[src/rtl/fifo_pkg.sv]
// Shared constants for the watermark FIFO: read-mode selectors for the FWFT parameter.
package fifo_pkg;

    localparam int FWFT_MODE = 1;
    localparam int REG_MODE  = 0;

endpackage

[src/rtl/fifo_wrap_ptr.sv]
// Wrapping index counter for the FIFO storage array. It steps 0..MAX and returns to 0.
// The wrap is an explicit compare against MAX, so any depth works, not only powers of two.
module fifo_wrap_ptr #(
    parameter int MAX   = 15,
    parameter int WIDTH = 4
) (
    input  logic             CLK,
    input  logic             nRST,
    input  logic             clear,
    input  logic             inc,
    output logic [WIDTH-1:0] ptr
);

    // Flush returns the pointer to slot 0; otherwise each accepted access advances it by one slot.
    always_ff @(posedge CLK or negedge nRST) begin
        if (!nRST) begin
            ptr <= '0;
        end else if (clear) begin
            ptr <= '0;
        end else if (inc) begin
            ptr <= (ptr == WIDTH'(MAX)) ? '0 : ptr + WIDTH'(1);
        end
    end

endmodule

[src/rtl/fifo_wm.sv]
// Synchronous FIFO with any depth and programmable high/low watermark flags.
// It also has sticky overflow/underflow flags, a synchronous flush and a selectable read mode:
// first-word-fall-through or registered.
module fifo_wm
    import fifo_pkg::*;
#(
    parameter int   DATA_WIDTH = 32,
    parameter int   DEPTH      = 16,
    parameter int   FWFT       = FWFT_MODE,
    localparam int  CNT_BITS   = $clog2(DEPTH + 1)
) (
    input  logic                  CLK,
    input  logic                  nRST,
    input  logic                  clear,
    input  logic                  WEN,
    input  logic [DATA_WIDTH-1:0] wdata,
    input  logic                  REN,
    output logic [DATA_WIDTH-1:0] rdata,
    output logic                  rvalid,
    input  logic [CNT_BITS-1:0]   hi_mark,
    input  logic [CNT_BITS-1:0]   lo_mark,
    input  logic                  err_clr,
    output logic [CNT_BITS-1:0]   count,
    output logic                  empty,
    output logic                  full,
    output logic                  above_hi,
    output logic                  below_lo,
    output logic                  overflow,
    output logic                  underflow
);

    localparam int PTR_BITS = (DEPTH > 1) ? $clog2(DEPTH) : 1;

    logic [DATA_WIDTH-1:0] mem [DEPTH];
    logic [PTR_BITS-1:0]   wr_ptr;
    logic [PTR_BITS-1:0]   rd_ptr;
    logic                  wr_acc;
    logic                  rd_acc;

    // The full and empty flags come from the registered count. A full FIFO therefore
    // refuses a write even when a read frees a slot on the same edge.
    assign empty    = (count == '0);
    assign full     = (count == CNT_BITS'(DEPTH));
    assign wr_acc   = WEN & ~full & ~clear;
    assign rd_acc   = REN & ~empty & ~clear;
    assign above_hi = (count >= hi_mark);
    assign below_lo = (count <= lo_mark);

    fifo_wrap_ptr #(.MAX(DEPTH - 1), .WIDTH(PTR_BITS)) u_wr_ptr (
        .CLK   (CLK),
        .nRST  (nRST),
        .clear (clear),
        .inc   (wr_acc),
        .ptr   (wr_ptr)
    );

    fifo_wrap_ptr #(.MAX(DEPTH - 1), .WIDTH(PTR_BITS)) u_rd_ptr (
        .CLK   (CLK),
        .nRST  (nRST),
        .clear (clear),
        .inc   (rd_acc),
        .ptr   (rd_ptr)
    );

    // Occupancy tracks accepted writes minus accepted reads; a simultaneous pair cancels out.
    always_ff @(posedge CLK or negedge nRST) begin
        if (!nRST) begin
            count <= '0;
        end else if (clear) begin
            count <= '0;
        end else if (wr_acc && !rd_acc) begin
            count <= count + CNT_BITS'(1);
        end else if (rd_acc && !wr_acc) begin
            count <= count - CNT_BITS'(1);
        end
    end

    // The error flags are sticky until err_clr. A new error in the same cycle as err_clr still wins.
    always_ff @(posedge CLK or negedge nRST) begin
        if (!nRST) begin
            overflow  <= 1'b0;
            underflow <= 1'b0;
        end else begin
            overflow  <= (WEN & full & ~clear)  | (overflow  & ~err_clr);
            underflow <= (REN & empty & ~clear) | (underflow & ~err_clr);
        end
    end

    // Storage has no reset, and a flush leaves the stored words in place.
    always_ff @(posedge CLK) begin
        if (wr_acc) begin
            mem[wr_ptr] <= wdata;
        end
    end

    generate
        if (FWFT == REG_MODE) begin : g_reg
            // Registered read: data and valid appear one cycle after an accepted read, and rdata holds otherwise.
            always_ff @(posedge CLK or negedge nRST) begin
                if (!nRST) begin
                    rdata  <= '0;
                    rvalid <= 1'b0;
                end else if (rd_acc) begin
                    rdata  <= mem[rd_ptr];
                    rvalid <= 1'b1;
                end else begin
                    rvalid <= 1'b0;
                end
            end
        end else begin : g_fwft
            assign rdata  = mem[rd_ptr];
            assign rvalid = ~empty;
        end
    endgenerate

endmodule

[config.mk]
export PLATFORM = ihp-sg13g2
export DESIGN_NAME = fifo_wm
export DESIGN_NICKNAME = d
export VERILOG_FILES = /design/src/rtl/fifo_pkg.sv /design/src/rtl/fifo_wrap_ptr.sv /design/src/rtl/fifo_wm.sv
export SDC_FILE = /design/constraint.sdc
export NUM_CORES = 1
export LEC_CHECK = 0
export BUFFER_PORTS_ARGS = -buffer_cell sg13g2_buf_1
export CORE_ASPECT_RATIO = 0.9
export CORE_MARGIN = 20
export CORE_UTILIZATION = 35
export DETAILED_ROUTE_END_ITERATION = 10
export SYNTH_ARGS = -nofsm -noshare
export SYNTH_HDL_FRONTEND = slang
export SYNTH_HIERARCHICAL = 1
export SYNTH_SLANG_ARGS = --single-unit
[constraint.sdc]
create_clock -name CLK -period 2.65 [get_ports CLK]
set_clock_uncertainty 0.2 [all_clocks]
set_input_delay 0.3975 -clock CLK [delete_from_list [all_inputs] [get_ports CLK]]
set_output_delay 0.3975 -clock CLK [all_outputs]
set_load 0.02 [all_outputs]
==> qor.yml, run 1 <==
outcome: "complete, but fails checks"
violations: "fanout limit"
criticalPathCategory: "reg2out"
die_y_um: 381
tns_ns: 0
leakagePower_nw: 5030
worst_hold_path.endpoint: "mem[0][1]"
slew_violations: 0
vias: 13500
layout.nets: 2283
cts.clk_slew.worst_paths_ns: 0.02
finalCriticalPeriod_ns: 2.42
r2r-start: "count[3]"
cts_resized: 0
required_ns: 2.05
end_kind: "output port"
ys_types: 35
critPathLaunch: "u_rd_ptr/ptr[2]"
worstHoldStart: "wdata[1]"
grt_pass1_vias: 15500
start_util_pct: 35.6
irDropWorstVdd_mv: 4.21
cts_sinks: 527
drive_above_1_share_pct: 7.61
post-cts-setup-buffers: 0
core.rowCount: 89
h-tree-depth: 4
worst_setup_path_start_kind: "flop"
final_util_pct: 41.7
dr.pass1.iters: 4
io_pins: 92
place_ws_ns: 0.463
whs_path_depth: 2
r2r_cells: 7
cts_buffer_depth: 3
drv_fanout: 1
slew_headroom_pct: 80.7
synth_area_leader_cell: "dfrbpq_1"
final_area_um2: 53200
worstMarginPinSlew_ns: 0.483
port-buffer-count: 91
p_switching_mw: 3.75
antenna_found_initial: 0
clk_latency_ns: 0.33
place_congestion: 0.491
synth_most_common_cell: "dfrbpq_1"
fp.dieW_um: 419
synth_area_leaders: "dfrbpq_1, mux2_1, mux4_1, buf_8, buf_16"
drt-total-wl_um: 82800
num_tap_cells: 0
yosys_most_used_dff: "dfrbpq_1"
p_int_mw: 17.9
drtAntennaViolNets: 0
reg2reg_slack_ns: 0.47
power.density_nw_per_um2: 407
maxCapViolCount: 0
cts_buffers: 83
die-area_um2: 160000
clockPowerShare_pct: 36.1
cts_tree: "done"
syn_inst: 1508
min_path_type: "in2reg"
cts_root_buffer: "buf_16"
p_seq_share_pct: 53.5
critPathMaxFanout: 8
area_growth_pct: 17.3
routed_via_density: 6.01
rsz0062_at_grt: "false"
dpl.hpwl_um: 61500
num_antenna_cells: 0
first_iter_violations: 488
wire_per_inst_um: 36.9
fillCellCount: 7156
ys_ff_latch: 527
finalHoldViolCount: 0
placed_area_um2: 48700
synth_area_per_cell_um2: 30.0
fmax_ghz: 0.414
cts_hold_buffers: 0
p_comb_share_pct: 10.4
swShare_pct: 17.3
core_area_um2: 127000
drc: 0
final.setup.worst_slack_ns: 0.232
synthesis.area_um2: 45300
rr_endpoint: "mem[15][18]"
grtUsageTotal_pct: 6.79
synth_common_cells: "dfrbpq_1, mux2_1, mux4_1, buf_1, buf_8"
overflow: 0
cp.arrival_ns: 1.82
yosysWarnings: 5
hold_ws_ns: 0.0647
finalCritPeriodShare_pct: 91.2
grt_max_degree: 17
yosysSeqAreaShare_pct: 57.0
grt_pass1_wl_um: 124000
finalSetupViolCount: 0
synth_top_cell_area_share_pct: 57.0
how the worst max path moves through the flow:
stage                        endpoint  slack, ns  cells after the start
final                        rdata[5]       0.23                      5
after global routing        rdata[21]       0.07                      5
after CTS                   rdata[14]       0.15                      5
after detailed placement   mem[1][20]       0.46                      7
after global placement    mem[15][18]       0.52                      7
after floorplan              rdata[0]       0.87                      4
per-layer routing:
metal   up-vias  wire length [um]  global-route usage [%]
Metal1     7101                 -                       -
Metal2     6318             43100                    15.8
Metal3       81             39100                    11.6
Metal4        4               633                   0.127
Metal5        -                15                       0
state kept, by name, indices dropped and copies added, names as in the netlist:
register and count:
count 5, u_rd_ptr/ptr 4, mem 512, u_wr_ptr/ptr 4, overflow 1, underflow 1
layout make-up:
type / instances / area, um2 / area share [%]
sequential: 527 / 25800 / 48.6
inverter: 7 / 38.1 / 0.0717
clock buffer: 97 / 4400 / 8.28
clock inverter: 1 / 5.44 / 0.0102
tie: 512 / 3720 / 6.99
multi-input combinational: 788 / 16600 / 31.3
timing repair buffer: 316 / 2560 / 4.82
power by group through the flow:
stage / Sequential [mW] / Clock [mW] / Combinational, mW
after global placement: 11.6 / 0 / 2.25
after CTS: 11.6 / 7.89 / 2.29
final: 11.6 / 7.82 / 2.25
after detailed placement: 11.7 / 0 / 2.28
after floorplan: 11.6 / 0 / 1.76
after global routing: 11.6 / 8.18 / 2.45
worst max-delay path, cell delays in order, from the launching register on:
cell      delay (ns)
dfrbpq_1        0.23
buf_2           0.20
buf_1           0.34
mux4_1          0.32
mux4_1          0.26
buf_1           0.14
per-stage QoR:
| step | power (mW) | instances |
|---|---|---|
| finish | 21.7 | 2248 |
| global route | 22.2 | 2248 |
| CTS | 21.8 | 2248 |
| detailed placement | 13.9 | 2150 |
| global placement | 13.9 | 2150 |
| floorplan | 13.4 | 2019 |
cell families after synthesis:
family	Yosys count	share of synthesized area, %
mux	674	34.0
buf+inv	192	6.34
flops	527	57.0
other cells	1	0.0160
xor+xnor	11	0.352
compound gates	23	0.549
simple gates	80	1.72
placed cells by master (no fill, tap or decap), types with 4 or more instances in the layout:
cell type,netlist,layout
o21ai_1,7,7
nand2_1,6,6
buf_4,6,11
inv_1,7,8
mux2_1,514,514
nor2b_1,6,6
buf_2,18,42
or2_1,5,5
a221oi_1,4,4
buf_8,47,7
dfrbpq_1,527,527
buf_1,97,256
nand2b_1,11,11
mux4_1,160,160
buf_16,17,97
nand3_1,9,9
nand4_1,5,5
xor2_1,8,8
a21oi_1,7,7
tiehi,1,512
nor2_1,17,17
Note: power is estimated with default switching activity, not from simulation.
==> run 2: changes to the inputs <==
- ABC_AREA: unset -> 1
- GPL_ROUTABILITY_DRIVEN: unset -> 0
==> run 2 against run 1 <==
Compared with the run above:
- the flow still finishes with violations (fanout limit)
- maximum frequency is 1.6% lower
- design area is 5.2% higher
- first-iteration DRC count is 91% higher
- non-clock buffer count is 202 higher
- synthesized cell count is 97% higher
- sequential power hardly changed
- cell count is 71% higher
- area after synthesis is 1.8% higher
- sequential share of layout area is 2.4 points lower
- total power is 1.4% higher
- critical endpoint is now rdata[4]
==> qor.yml, run 2 <==
outcome: "complete, but fails checks"
violations: "fanout limit"
num_antenna_cells: 0
dpl.hpwl_um: 72500
irDropWorstVdd_mv: 8.69
grt_pass1_vias: 21800
core.rowCount: 90
core_area_um2: 130000
grt_max_degree: 17
min_path_type: "in2reg"
ys_types: 27
synth_common_cells: "o21ai_1, nand2_1, dfrbpq_1, nand3_1, inv_1"
num_tap_cells: 0
synth_area_leader_cell: "dfrbpq_1"
synth_most_common_cell: "o21ai_1"
slew_headroom_pct: 86.1
overflow: 0
criticalPathCategory: "reg2out"
worst_setup_path_start_kind: "flop"
finalHoldViolCount: 0
cts_tree: "done"
routed_via_density: 5.56
yosysSeqAreaShare_pct: 55.9
layout_common_cells: "o21ai_1, nand2_1, dfrbpq_1, tiehi, buf_1"
drc: 0
tns_ns: 0
h-tree-depth: 4
first_iter_violations: 934
end_kind: "output port"
vias: 21400
clk_latency_ns: 0.34
die_y_um: 384
area_growth_pct: 21.2
wire_per_inst_um: 25.2
regMostFlops: "mem"
start_util_pct: 35.5
finalSetupViolCount: 0
r2r_cells: 10
drive_above_1_share_pct: 4.97
finalCritPeriodShare_pct: 92.7
drv_fanout: 1
required_ns: 2.05
leakagePower_nw: 4900
cts_root_buffer: "buf_16"
cts_buffers: 83
slew_violations: 0
synth_area_leaders: "dfrbpq_1, o21ai_1, nand2_1, nand3_1, a21oi_1"
grtUsageTotal_pct: 7.69
yosys_most_used_dff: "dfrbpq_1"
drt-total-wl_um: 97000
worstMarginPinSlew_ns: 0.348
layout.nets: 3877
dr.pass1.iters: 5
grt_pass1_wl_um: 149000
critPathMaxFanout: 8
yosysWarnings: 5
syn_inst: 2977
cts.clk_slew.worst_paths_ns: 0.02
reg.largest.list: "mem (512), count (5)"
port-buffer-count: 91
fp.dieW_um: 423
io_pins: 92
rsz0062_at_grt: "false"
antenna_found_initial: 0
post-cts-setup-buffers: 0
cts_buffer_depth: 3
synth_area_per_cell_um2: 15.5
largest_reg_flops: 512
synth_top_cell_area_share_pct: 55.9
die-area_um2: 163000
cp.arrival_ns: 1.86
fmax_ghz: 0.407
synthesis.area_um2: 46100
drtAntennaViolNets: 0
cts_sinks: 527
ys_ff_latch: 527
final_util_pct: 43.0
layout_commonest_cell: "o21ai_1"
maxCapViolCount: 0
power.density_nw_per_um2: 393
finalCriticalPeriod_ns: 2.46
whs_path_depth: 3
-- run 2: cell count changes after synthesis, sizes merged, moves of 5 or more --
cell / delta
or2: -5
o21ai: +700
mux4: -160
mux2: -514
and2: +14
a21oi: +173
nand2: +646
inv: +217
buf: +77
nand3: +245
a22oi: +13
nand2b: +81
xor2: -8
-- run 2: final cells by class --
cell class / instances / area [um2]
multi-input cells: 1963 / 16700
clock buffers: 97 / 4400
inverters: 224 / 1220
repair buffers: 518 / 4020
clock inverters: 1 / 5.44
flip-flops and latches: 527 / 25800
fillers: 7967 / 74200
tie cells: 512 / 3720
-- run 2: power breakdown --
group          switching [mW]  total, mW  internal [mW]
clock network            2.56       7.88           5.31
registers               0.250       11.9           11.7
logic                    1.42       2.15          0.732
total                    4.23       22.0           17.7
-- run 2: path summary, 6_finish.rpt --
| path | startpoint | endpoint | slack (ns) |
|---|---|---|---|
| setup reg to reg | count[2] | mem[7][17] | 0.73 |
| hold reg to reg | mem[1][8] | mem[1][8] | 0.08 |
| min in group asynchronous | nRST | count[0] | 0.27 |
| max in group asynchronous | nRST | u_rd_ptr/ptr[3] | 1.73 |
| hold / removal | wdata[30] | mem[8][30] | 0.05 |
| setup / recovery | u_rd_ptr/ptr[1] | rdata[4] | 0.19 |
-- run 2: metal layers --
layer   vias up  GRT usage [%]  routed length, um
Metal3      335           13.7              47000
Metal4        4         0.0230               1980
Metal1    11400              -                  -
Metal2     9581           17.3              48000
Metal5        -              0                 24
-- run 2: metrics by stage --
step / instances / area (um2) / total power [mW] / worst slack [ns] / hold WS (ns)
final: 3842 / 55900 / 22.0 / 0.194 / 0.0466
after global routing: 3842 / 55900 / 22.7 / 0.00361 / 0.00861
after CTS: 3842 / 55900 / 22.0 / 0.00858 / 0.0000990
after detailed placement: 3738 / 51400 / 14.2 / 0.353 / 0.0786
after global placement: 3738 / 51400 / 14.1 / 0.390 / 0.0746
after floorplan: 3488 / 49900 / 13.5 / 1.00 / 0.0653
-- run 2: kinds of logic after synthesis --
group | Yosys count | share of synthesized area, %
and+or+nand+nor | 1056 | 18.3
AOI/OAI and AO/OA | 904 | 17.9
other | 1 | 0.0157
xor gates and xnor gates | 3 | 0.0944
DFF | 527 | 55.9
buffers and inverters | 486 | 7.76
-- run 2: timing repair --
action | CTS | global route
hold buffers | 6 | 0
resized for setup | 2 | 15
hold endpoints to repair | 7 | 0
cloned | 0 | 0
endpoints found under the setup margin | 2 | 24
-- run 2: worst max-delay path: stages (launching register included) --
cell,delay [ns]
dfrbpq_1,0.25
buf_1,0.23
buf_1,0.30
buf_1,0.30
nand3_1,0.13
nand3_1,0.07
nand2_1,0.11
buf_1,0.14
